**config.mk**
```make
export PLATFORM = asap7
export DESIGN_NAME = note_rom_arbiter
export DESIGN_NICKNAME = d
export VERILOG_FILES = /design/src/rtl/notes_pkg.sv /design/src/rtl/rr_pick.sv /design/src/rtl/note_rom_arbiter.sv
export SDC_FILE = /design/constraint.sdc
export NUM_CORES = 1
export LEC_CHECK = 0
export ABC_AREA = 1
export BUFFER_PORTS_ARGS = -buffer_cell BUFx2_ASAP7_75t_R
export CAP_MARGIN = 0
export CORE_ASPECT_RATIO = 0.9
export CORE_MARGIN = 1
export CORE_UTILIZATION = 25
export CORNER = BC
export DETAILED_ROUTE_END_ITERATION = 8
export GPL_ROUTABILITY_DRIVEN = 0
export HOLD_SLACK_MARGIN = 10.0
export PLACE_DENSITY_LB_ADDON = 0.1
export SLEW_MARGIN = 20
export SYNTH_ARGS = -nofsm -noshare
export SYNTH_HDL_FRONTEND = slang
export SYNTH_HIERARCHICAL = 1
export SYNTH_MINIMUM_KEEP_SIZE = 0
export SYNTH_SLANG_ARGS = --single-unit
```
**constraint.sdc**
```tcl
# times in ps, capacitances in fF
create_clock -name pixel_clk -period 649 [get_ports pixel_clk]
set_input_delay 97.35 -clock pixel_clk [delete_from_list [all_inputs] [get_ports pixel_clk]]
set_output_delay 97.35 -clock pixel_clk [all_outputs]
set_load 0.5 [all_outputs]
```
**src/rtl/notes_pkg.sv**
```systemverilog
// Shared definitions for the note-letter glyph ROM path: default widths,
// a width helper and the response bundle carried out of the arbiter.
package notes_pkg;

  localparam int NOTE_ROM_ADDR_W = 16;
  localparam int NOTE_ROM_DATA_W = 8;

  // Wide enough to hold the index of up to eight requesters.
  localparam int RSP_ID_W = 3;

  // Ceiling log2 that never returns less than 1, so one-requester builds
  // still get a legal one-bit index.
  function automatic int clog2(input int n);
    int r;
    r = 0;
    while ((1 << r) < n) r++;
    return (r < 1) ? 1 : r;
  endfunction

  typedef struct packed {
    logic                       valid;
    logic [RSP_ID_W-1:0]        id;
    logic [NOTE_ROM_DATA_W-1:0] data;
  } rsp_t;

endpackage

```
**src/rtl/rr_pick.sv**
```systemverilog
// Combinational grant picker. Round-robin from ptr by default; with
// ARB_FIXED_PRIO_EN defined it becomes a plain lowest-index-wins encoder.
module rr_pick #(
  parameter int NUM_REQ = 4,
  parameter int ID_W    = 2
) (
  input  logic [NUM_REQ-1:0] req,
  input  logic [ID_W-1:0]    ptr,
  output logic [NUM_REQ-1:0] gnt,
  output logic [ID_W-1:0]    idx,
  output logic               any
);

`ifdef ARB_FIXED_PRIO_EN

  logic [ID_W-1:0] unused_ptr;
  assign unused_ptr = ptr;

  always_comb begin
    gnt = '0;
    idx = '0;
    any = 1'b0;
    for (int i = NUM_REQ - 1; i >= 0; i--) begin
      if (req[i]) begin
        gnt    = '0;
        gnt[i] = 1'b1;
        idx    = ID_W'(i);
        any    = 1'b1;
      end
    end
  end

`else

  // Rotate the requests so position 0 is the pointer, take the lowest set
  // bit, then map the rotated position back to a requester index.
  logic [2*NUM_REQ-1:0] doubled;
  logic [2*NUM_REQ-1:0] rotated;
  int                   hit;

  assign doubled = {req, req};
  assign rotated = doubled >> ptr;

  always_comb begin
    gnt = '0;
    idx = '0;
    any = 1'b0;
    hit = 0;
    for (int j = NUM_REQ - 1; j >= 0; j--) begin
      if (rotated[j]) begin
        hit = int'(ptr) + j;
        any = 1'b1;
      end
    end
    if (hit >= NUM_REQ) hit = hit - NUM_REQ;
    if (any) begin
      idx = ID_W'(hit);
      gnt = NUM_REQ'(1) << hit;
    end
  end

`endif

endmodule

```
**src/rtl/note_rom_arbiter.sv**
```systemverilog
// Shares one synchronous glyph ROM among sprite renderers, one read per
// pixel_clk, tagging returned data with the requester id. Build with
// ARB_FIXED_PRIO_EN for fixed priority instead of round-robin.
module note_rom_arbiter
  import notes_pkg::*;
#(
  parameter int  NUM_REQ = 4,
  parameter int  ADDR_W  = NOTE_ROM_ADDR_W,
  parameter int  DATA_W  = NOTE_ROM_DATA_W,
  parameter int  ROM_LAT = 1,
  localparam int ID_W    = clog2(NUM_REQ)
) (
  input  logic                      pixel_clk,
  input  logic                      reset_n,
  input  logic                      sync_clr,
  input  logic [NUM_REQ-1:0]        req,
  input  logic [NUM_REQ*ADDR_W-1:0] req_addr,
  output logic [NUM_REQ-1:0]        gnt,
  output logic [ADDR_W-1:0]         rom_addr,
  input  logic [DATA_W-1:0]         rom_data,
  output logic                      rsp_valid,
  output logic [ID_W-1:0]           rsp_id,
  output logic [DATA_W-1:0]         rsp_data,
  output logic                      busy
);

  logic [ID_W-1:0]    ptr;
  logic [NUM_REQ-1:0] pick_gnt;
  logic [ID_W-1:0]    pick_idx;
  logic               pick_any;
  logic               accept;
  logic [ADDR_W-1:0]  sel_addr;

  rr_pick #(
    .NUM_REQ(NUM_REQ),
    .ID_W   (ID_W)
  ) pick_i (
    .req(req),
    .ptr(ptr),
    .gnt(pick_gnt),
    .idx(pick_idx),
    .any(pick_any)
  );

  assign gnt    = reset_n ? pick_gnt : '0;
  assign accept = pick_any & reset_n;

`ifdef ARB_FIXED_PRIO_EN

  logic unused_sync_clr;
  assign unused_sync_clr = sync_clr;
  assign ptr             = '0;

`else

  // sync_clr wins over the accept update; the grant in that same cycle
  // was already made from the old pointer.
  always_ff @(posedge pixel_clk or negedge reset_n) begin
    if (!reset_n) begin
      ptr <= '0;
    end else if (sync_clr) begin
      ptr <= '0;
    end else if (accept) begin
      if (pick_idx == ID_W'(NUM_REQ - 1)) ptr <= '0;
      else                                ptr <= pick_idx + 1'b1;
    end
  end

`endif

  always_comb begin
    sel_addr = '0;
    for (int i = 0; i < NUM_REQ; i++) begin
      if (pick_gnt[i]) sel_addr = req_addr[i*ADDR_W +: ADDR_W];
    end
  end

  // rom_addr deliberately holds between accepts rather than returning to 0.
  always_ff @(posedge pixel_clk or negedge reset_n) begin
    if (!reset_n) begin
      rom_addr <= '0;
    end else if (accept) begin
      rom_addr <= sel_addr;
    end
  end

  logic [ROM_LAT-1:0] stage_valid;
  logic [ID_W-1:0]    stage_id [ROM_LAT];

  // valid/id ride alongside the ROM so the tag lines up with its data.
  always_ff @(posedge pixel_clk or negedge reset_n) begin
    if (!reset_n) begin
      stage_valid <= '0;
      for (int k = 0; k < ROM_LAT; k++) stage_id[k] <= '0;
    end else begin
      stage_valid[0] <= accept;
      stage_id[0]    <= pick_idx;
      for (int k = 1; k < ROM_LAT; k++) begin
        stage_valid[k] <= stage_valid[k-1];
        stage_id[k]    <= stage_id[k-1];
      end
    end
  end

  rsp_t rsp_q;

  always_ff @(posedge pixel_clk or negedge reset_n) begin
    if (!reset_n) begin
      rsp_q <= '0;
    end else begin
      rsp_q.valid <= stage_valid[ROM_LAT-1];
      if (stage_valid[ROM_LAT-1]) begin
        rsp_q.id   <= RSP_ID_W'(stage_id[ROM_LAT-1]);
        rsp_q.data <= rom_data;
      end
    end
  end

  assign rsp_valid = rsp_q.valid;
  assign rsp_id    = rsp_q.id[ID_W-1:0];
  assign rsp_data  = rsp_q.data;
  assign busy      = (|stage_valid) | rsp_q.valid;

endmodule

```
==> run_results.csv, run 1 <==
group,metric,value,unit
outcome,status,"finished clean",
pwr,worst_ir_drop_vdd,0.00328,V
logic_synthesis,syn-mean-instance-area,0.115,µm²
logic_synthesis,async_flop_share,100,%
critical_path,cp_cell_sequence,"INVx1 -> NAND2x1 -> AOI21x1 -> NOR2x1 -> OAI21x1 -> NAND2x2 -> INVx2 -> NOR2x2 -> NOR2x2 -> AND2x2 -> BUFx2",
detailed_routing,dr_wl_m3,403,µm
detailed_routing,wire_per_inst,1.69,µm
placement,dp_hpwl,799,µm
critical_path,critical_path.top_delay_family,"simple AND/OR/NAND/NOR gates",
pwr,power-per-cell-area,12600,nW/µm²
logic_synthesis,synth-seq-cells,32,
sta,finalClockSkew,2.36,ps
global_route,grt_overflow,0,
critical_path,cp-end-kind,"primary output",
critical_path,worstPathRequired,552,ps
clock_tree,cts_resized,0,
detailed_routing,ant_nets,0,
sta,setup_violations,0,
clock_tree,clkLatencyLatePin,41,ps
critical_path,start_kind,"register",
detailed_routing,drtIter0Drc,13,
logic_synthesis,synth.distinct_cells,24,
finish,fillers,870,
finish,area_delta_synth_final,23.8,%
critical_path,crit_path_top_delay_cell,"INVx1",
sta,fin_crit_sh,74.9,%
global_route,groute.usage.overall,5.50,%
critical_path,crit_cells,11,
critical_path,slowest_delay,54,ps
detailed_routing,finalWirelength,985,µm
sta,setup_tns,0,ps
floorplan,die_width,15.6,µm
detailed_routing,vias,3199,
floorplan,io_pins,111,
logic_synthesis,syn-cell-area,41.8,µm²
floorplan,die_h,14.3,µm
sta,worstMarginPinSlew,139,ps
finish,final_cell_mix,"BUFx2, INVx1, NAND2x1",
detailed_routing,routed-wl-m4,69,µm
clock_tree,hold_buffers,0,
logic_synthesis,synth_cells,364,
critical_path,cp_max_fo,33,
sta,timing.final.hold_violations,0,
critical_path,crit_arrival,388,ps
floorplan,core-area,165,µm²
critical_path,cp_num_buf_inv,3,
clock_tree,cts-root-buf,"BUFx4",
critical_path,r2r_cells,13,
pwr,p_leak,0.0256,µW
logic_synthesis,yosys_warnings,33,
sta,relSlewSlack,56.5,%
global_route,grt_pass1_vias,3127,
finish,regArea,12.1,µm²
clock_tree,cts_setup_buffers,0,
sta,layout_setup_ws,163,ps
sta,rsz0062_at_grt,"no",
critical_path,worst_r2r_endpoint,"rom_addr[2]",
flow_run,maxCapViolations,0,
global_route,grt_first_pass_wirelength,1560,µm
detailed_routing,remaining_drc_errors,0,
finish,final_common_cell,"BUFx2",
floorplan,row_count,45,
finish,antenna_cells,0,
critical_path,reg2reg_slack,274,ps
logic_synthesis,ys.flop_type,"DFFASRHQNx1",
logic_synthesis,ys_seq_area_share,29.0,%
critical_path,startpoint,"ptr[0]",
finish,nNetsFinal,571,
sta,fmax,2060,MHz
finish,multiInputGateArea,22.2,µm²
placement,place_area,50.9,µm²
floorplan,die-area,223,µm²
detailed_routing,first_pass_iters,2,
critical_path,cp_common_cell,"NOR2x2",
finish,design_area,51.8,µm²
finish,layout-drive-gt1-share,31.4,%
clock_tree,cts_buffers,5,
sta,period_needed,486,ps
detailed_routing,viasPerCell,5.49,
clock_tree,clk_path_buf_depth,2,
critical_path,r2r-start,"ptr[0]",
clock_tree,clkTransAtPathRegs,16,ps
critical_path,worstSetupPathType,"reg -> out",
detailed_routing,wl_m2,450,µm
placement,dp_slack,212,ps
placement,portBuffers,110,
clock_tree,cts_sinks,32,
floorplan,start_util,25.3,%
worst_hold_path,hp-class,"reg -> reg",
sta,final_max_slew_viol_count,0,
clock_tree,cts_max_level,2,
critical_path,crit_path_end,"gnt[1]",
global_route,grt_max_degree,38,
clock_tree,tritoncts,"built",
-- synthesized netlist by cell type (4+ instances only) --
cell / instances / area, µm²
AO21x1: 26 / 2.27
BUFx3: 4 / 0.350
INVx2: 10 / 0.583
BUFx6f: 10 / 1.46
NOR2x1: 40 / 3.50
INVx1: 79 / 3.46
AND2x2: 7 / 0.612
AOI21x1: 40 / 4.67
NAND2x1: 44 / 3.85
NOR2x2: 4 / 0.583
NAND2x2: 6 / 0.875
DFFASRHQNx1: 32 / 12.1
OAI21x1: 40 / 4.67
-- cells by family (layout without fill, tap and decap cells) --
family          count (synthesis)  count (layout)  share of synthesized area (%)
simple gates                  107             107                           24.2
buf+inv                       115             213                           17.9
compound gates                108             108                           28.4
flops                          32              32                           29.0
other cells                     1              32                          0.105
xor+xnor                        1               1                          0.383
-- report_power, final --
part	internal, µW	total [µW]	switching [µW]
Combinational	174	469	295
Clock	31.5	57.6	26.1
Sequential	106	125	18.7
-- worst reg2reg max path, stage by stage (launching register included) --
cell and delay (ps):
DFFASRHQNx1 46, INVx1 55, NAND2x1 48, AOI21x1 19, NOR2x1 15, OAI21x1 17, NAND2x2 15, INVx2 11
NOR2x2 11, NOR2x2 47, NAND2x1 46, OAI21x1 15, AOI21x1 16, OAI21x1 9
-- per-stage QoR --
stage          hold slack [ps]  cells  total power [µW]  util, %
3_5_place_dp              37.7    575               602     30.8
3_3_place_gp              37.4    575               599     30.8
2_1_floorplan             36.2    395               563        -
5_1_grt                   40.2    583               689     31.3
4_1_cts                   37.9    583               660     31.3
6_report                  37.6    583               651     31.3
-- state kept, by name, summed over array words and instances (netlist names) --
| register | cells |
|---|---|
| rom_addr | 16 |
| stage_valid | 1 |
| stage_id | 2 |
| rsp_valid | 1 |
| rsp_data | 8 |
| rsp_id | 2 |
| ptr | 2 |
-- layout make-up --
type	count	area share, %
Tie cell	32	2.70
Clock inverter	1	0.141
Inverter	94	8.61
Timing Repair Buffer	111	15.7
Clock buffer	7	1.58
Sequential cell	32	23.4
Multi-Input combinational cell	216	42.8
Tap cell	90	5.07
-- how the worst min path moves through the flow --
stage	startpoint	endpoint	slack, ps	cells past startpoint
after floorplan	ptr[1]	ptr[1]	36	1
after CTS	ptr[0]	ptr[0]	38	1
after global routing	ptr[0]	ptr[0]	40	1
after global placement	ptr[0]	ptr[0]	37	1
final	ptr[0]	ptr[0]	38	1
after detailed placement	ptr[0]	ptr[0]	38	1
-- routing by layer --
layer	up-vias	part of all wire (%)	GRT usage, %
M3	148	41	9.04
M1	1312	-	-
M2	1676	46	13.8
M5	0	6.3	2.61
M6	0	0	0
M7	-	0	0
M4	63	7.0	1.80
No activity file was read; power rests on OpenSTA's default activity.
==> inputs of run 2 (changes only) <==
==> constraint.sdc (replaced) <==
# times in ps, capacitances in fF
create_clock -name pixel_clk -period 510 [get_ports pixel_clk]
set_input_delay 76.5 -clock pixel_clk [delete_from_list [all_inputs] [get_ports pixel_clk]]
set_output_delay 76.5 -clock pixel_clk [all_outputs]
set_load 0.5 [all_outputs]
==> run 2 against run 1 <==
Global-route usage is 0.14 points higher. Combinational power increased by 27%. Setup slack worse by 91 ps. Wire length is 1.0% higher. Sequential share of layout area hardly changed. Worst hold slack gained 0.47 ps. Utilization is 0.053 points higher. Sequential cell count unchanged. Register-to-register slack got worse by 140 ps. Non-clock buffer count is 1 higher. Power increased by 27%. Cell area grew 0.17%. Critical endpoint is now gnt[2]. Largest power group unchanged. Highest routed layer unchanged.
==> run_results.csv, run 2 (synthesized netlist as in run 1, its figures left out) <==
group,metric,value,unit
detailed_routing,remaining_drc_errors,0,
critical_path,cp-end-kind,"primary output",
finish,regArea,12.1,µm²
floorplan,core-area,165,µm²
finish,multiInputGateArea,22.2,µm²
critical_path,worst_r2r_endpoint,"rom_addr[2]",
detailed_routing,viasPerCell,5.40,
sta,fmax,2280,MHz
detailed_routing,dr_wl_m3,410,µm
sta,setup_tns,0,ps
global_route,grt_pass1_vias,3237,
critical_path,critical_path.top_delay_family,"simple AND/OR/NAND/NOR gates",
critical_path,cp_max_fo,18,
critical_path,r2r-start,"ptr[0]",
critical_path,worstPathRequired,434,ps
detailed_routing,wl_m2,452,µm
finish,top_register,"rom_addr",
detailed_routing,finalWirelength,995,µm
pwr,finalPower,827,µW
detailed_routing,wire_per_inst,1.70,µm
detailed_routing,vias,3152,
sta,period_needed,438,ps
floorplan,io_pins,111,
clock_tree,cts_max_level,2,
pwr,worst_ir_drop_vdd,0.00290,V
worst_hold_path,hold_start,"ptr[1]",
detailed_routing,routed-wl-m4,74,µm
finish,nNetsFinal,572,
detailed_routing,ant_nets,0,
critical_path,start_kind,"register",
finish,area_delta_synth_final,24.0,%
placement,dp_hpwl,813,µm
clock_tree,cts_resized,0,
finish,final_common_cell,"BUFx2",
global_route,grt_overflow,0,
placement,portBuffers,110,
finish,fin_cells,584,
clock_tree,cts_buffers,5,
detailed_routing,highest_layer,"M5",
critical_path,worstSetupPathType,"reg -> out",
clock_tree,cts_setup_buffers,0,
worst_hold_path,holdPathEnd,"ptr[1]",
critical_path,cp_cell_sequence,"INVx1 -> INVx5 -> NAND2x2 -> AOI21x1 -> NOR2x1 -> INVx1 -> AOI21x1 -> NAND2x1 -> NAND2x2 -> NOR2x2 -> AND2x2 -> BUFx2",
detailed_routing,first_pass_iters,2,
critical_path,r2r_cells,15,
flow_run,maxCapViolations,0,
floorplan,die_h,14.3,µm
finish,largest_reg_flops,16,
finish,layout-drive-gt1-share,31.6,%
sta,rsz0062_at_grt,"no",
critical_path,slowest_delay,64,ps
critical_path,reg2reg_slack,139,ps
clock_tree,hold_buffers,0,
floorplan,die_width,15.6,µm
sta,relSlewSlack,54.9,%
critical_path,crit_arrival,362,ps
sta,fin_crit_sh,85.9,%
sta,finalClockSkew,2.45,ps
finish,final_cell_mix,"BUFx2, INVx1, NAND2x1",
sta,worstMarginPinSlew,144,ps
finish,fin_util,31.4,%
clock_tree,clk_path_buf_depth,2,
outcome,status,"finished clean",
clock_tree,cts_sinks,32,
critical_path,crit_path_top_delay_cell,"INVx1",
floorplan,start_util,25.3,%
worst_hold_path,hp-class,"reg -> reg",
placement,dp.cells,576,
sta,setup_violations,0,
finish,fillers,878,
critical_path,cp_num_buf_inv,4,
finish,antenna_cells,0,
sta,timing.final.hold_violations,0,
global_route,grt_max_degree,38,
detailed_routing,drtIter0Drc,49,
global_route,groute.usage.overall,5.63,%
pwr,power-per-cell-area,15900,nW/µm²
clock_tree,cts-root-buf,"BUFx4",
clock_tree,clkLatencyLatePin,41,ps
sta,final_max_slew_viol_count,0,
clock_tree,clkTransAtPathRegs,16,ps
clock_tree,tritoncts,"built",
floorplan,row_count,45,
pwr,p_leak,0.0257,µW
floorplan,die-area,223,µm²
global_route,grt_first_pass_wirelength,1590,µm
worst_hold_path,hold_depth,1,
[run 2: changes by cell type in the layout (fill, tap and decap cells not counted), sizes merged]
cell / delta
BUF: +1
[run 2: how the worst max path moves through the flow]
stage	start	end	cells past startpoint
after floorplan	req[1]	gnt[3]	11
after global placement	ptr[0]	gnt[2]	11
after detailed placement	ptr[0]	gnt[2]	12
after CTS	ptr[0]	gnt[2]	12
after global routing	ptr[0]	gnt[2]	11
final	ptr[0]	gnt[2]	12
[run 2: cell type report]
class                      count  area share [%]
multi-input combinational    216            42.7
sequential                    32            23.4
timing repair buffer         112            15.8
inverter                      94            8.60
tap                           90            5.06
tie                           32            2.70
clock buffer                   7            1.57
clock inverter                 1           0.141
[run 2: layer usage]
layer	up-vias	track usage [%]
M7	-	0
M6	0	0
M5	0	2.50
M4	66	1.76
M3	167	9.53
M2	1605	14.0
M1	1314	-
[run 2: metrics by stage]
step | setup WS (ps) | hold slack (ps) | instance area, µm²
2_1_floorplan | 201 | 36.2 | 43.2
3_3_place_gp | 123 | 37.4 | 51.0
3_5_place_dp | 118 | 38.3 | 51.0
4_1_cts | 72.2 | 38.6 | 51.9
5_1_grt | 54.5 | 39.8 | 51.9
6_report | 72.0 | 38.1 | 51.9
[run 2: worst register-to-register path, stage by stage (launching register included)]
cell and delay (ps):
DFFASRHQNx1 47, INVx1 64, INVx5 24, NAND2x2 17
AOI21x1 13, NOR2x1 15, OAI21x1 17, NAND2x2 15
INVx2 11, NOR2x2 11, NOR2x2 24, BUFx3 44
NAND2x1 28, OAI21x1 13, AOI21x1 14, OAI21x1 9
[run 2: power by group]
part	switching, µW	internal (µW)
logic	376	219
clock network	33.7	40.1
registers	23.7	135
==> inputs of run 3 (changes only) <==
--- a/config.mk
+++ b/config.mk
@@ -12,6 +12,7 @@
 export CORE_MARGIN = 1
 export CORE_UTILIZATION = 25
 export CORNER = BC
+export CTS_BUF_LIST = BUFx8_ASAP7_75t_R
 export DETAILED_ROUTE_END_ITERATION = 8
 export GPL_ROUTABILITY_DRIVEN = 0
 export HOLD_SLACK_MARGIN = 10.0
==> run 3 against run 2 <==
Cell area is 0.31% higher. Critical path depth unchanged. Clock skew is 0.87 ps lower. First-iteration DRC count up 10%. Power grew 0.94%.
==> run_results.csv, run 3 (synthesized netlist as in run 1, its figures left out) <==
group,metric,value,unit
outcome,status,"finished clean",
detailed_routing,viasPerCell,5.34,
detailed_routing,ant_nets,0,
finish,top_register,"rom_addr",
clock_tree,cts_sinks,32,
sta,period_needed,431,ps
sta,worstMarginPinSlew,137,ps
finish,final_cell_mix,"BUFx2, INVx1, NAND2x1",
clock_tree,clkLatencyLatePin,36,ps
sta,timing.final.hold_violations,0,
floorplan,io_pins,111,
clock_tree,clk_path_buf_depth,2,
floorplan,row_count,45,
clock_tree,cts_max_level,2,
pwr,worst_ir_drop_vdd,0.00290,V
critical_path,worstPathRequired,434,ps
clock_tree,cts_setup_buffers,0,
critical_path,reg2reg_slack,140,ps
floorplan,die_width,15.6,µm
pwr,p_leak,0.0258,µW
critical_path,crit_arrival,354,ps
clock_tree,cts_buffers,5,
sta,relSlewSlack,57.3,%
sta,final_max_slew_viol_count,0,
placement,dp_slack,118,ps
clock_tree,tritoncts,"built",
sta,setup_violations,0,
detailed_routing,finalWirelength,994,µm
finish,largest_reg_flops,16,
critical_path,start_kind,"register",
flow_run,maxCapViolations,0,
finish,final_common_cell,"BUFx2",
finish,nNetsFinal,572,
sta,layout_setup_ws,79.2,ps
worst_hold_path,hp-class,"reg -> reg",
detailed_routing,wire_per_inst,1.70,µm
finish,layout-drive-gt1-share,31.4,%
floorplan,start_util,25.3,%
pwr,power-per-cell-area,16100,nW/µm²
sta,fin_crit_sh,84.5,%
finish,antenna_cells,0,
sta,fmax,2320,MHz
global_route,grt_first_pass_wirelength,1590,µm
finish,area_delta_synth_final,24.4,%
clock_tree,clkTransAtPathRegs,11,ps
placement,portBuffers,110,
critical_path,worstSetupPathType,"reg -> out",
finish,fillers,883,
floorplan,die-area,223,µm²
floorplan,die_h,14.3,µm
placement,dp_hpwl,813,µm
sta,rsz0062_at_grt,"no",
critical_path,cp-end-kind,"primary output",
floorplan,core-area,165,µm²
critical_path,cp_max_fo,18,
global_route,grt_max_degree,38,
sta,setup_tns,0,ps
critical_path,r2r_cells,15,
clock_tree,cts_resized,0,
sta,finalClockSkew,1.59,ps
clock_tree,hold_buffers,0,
clock_tree,cts-root-buf,"BUFx8",
detailed_routing,vias,3119,
global_route,groute.usage.overall,5.64,%
detailed_routing,first_pass_iters,3,
global_route,grt_overflow,0,
worst_hold_path,hold_depth,1,
detailed_routing,remaining_drc_errors,0,
global_route,grt_pass1_vias,3236,
detailed_routing,drtIter0Drc,54,
-- run 3: cell count changes in the layout (fill, tap and decap cells not counted), sizes merged --
cell  before  now
INV       95   97
BUF      119  117
-- run 3: critical path, stage by stage, from the launching register on --
cell and delay, ps:
DFFASRHQNx1 46, INVx1 64, INVx5 21, NAND2x2 17, AOI21x1 12, NOR2x1 15
INVx1 10, AOI21x1 11, NAND2x1 11, NAND2x2 19, NOR2x2 39, AND2x2 31
BUFx2 13
-- run 3: report_power, final --
group / switching (µW) / leakage [µW] / internal, µW
sequential: 23.6 / 0.00362 / 135
combinational: 376 / 0.0213 / 219
clock: 35.2 / 0.000859 / 46.3
total: 434 / 0.0258 / 401
-- run 3: worst paths after layout --
path	start	end
setup / recovery	ptr[0]	gnt[2]
hold reg to reg	ptr[1]	ptr[1]
max in group asynchronous	reset_n	rom_addr[2]
min in group asynchronous	reset_n	rom_addr[11]
hold / removal	ptr[1]	ptr[1]
setup reg to reg	ptr[0]	rom_addr[2]
-- run 3: metrics by stage --
step	total power (µW)	utilization [%]	cell area [µm²]	hold slack, ps	instances
finish	835	31.5	52.0	38.2	584
global route	883	31.5	52.0	39.9	584
CTS	847	31.5	52.0	38.7	584
detailed placement	764	30.8	51.0	38.3	576
global placement	760	30.8	51.0	37.4	576
floorplan	717	-	43.2	36.2	395
-- run 3: metal layers --
metal / global-route usage, % / vias to the layer above / wire (µm)
M1: - / 1314 / -
M4: 1.76 / 64 / 75
M5: 2.50 / 0 / 58
M7: 0 / - / 0
M6: 0 / 0 / 0
M3: 9.51 / 163 / 410
M2: 14.1 / 1578 / 450
-- run 3: layout make-up --
type                            count  area (µm²)  share of cell area, %
Sequential cell                    32        12.1                   23.3
Tie cell                           32        1.40                   2.69
Clock inverter                      3       0.175                  0.336
Clock buffer                        5       0.875                   1.68
Timing Repair Buffer              112        8.19                   15.7
Multi-Input combinational cell    216        22.2                   42.6
Tap cell                           90        2.62                   5.04
Inverter                           94        4.46                   8.57
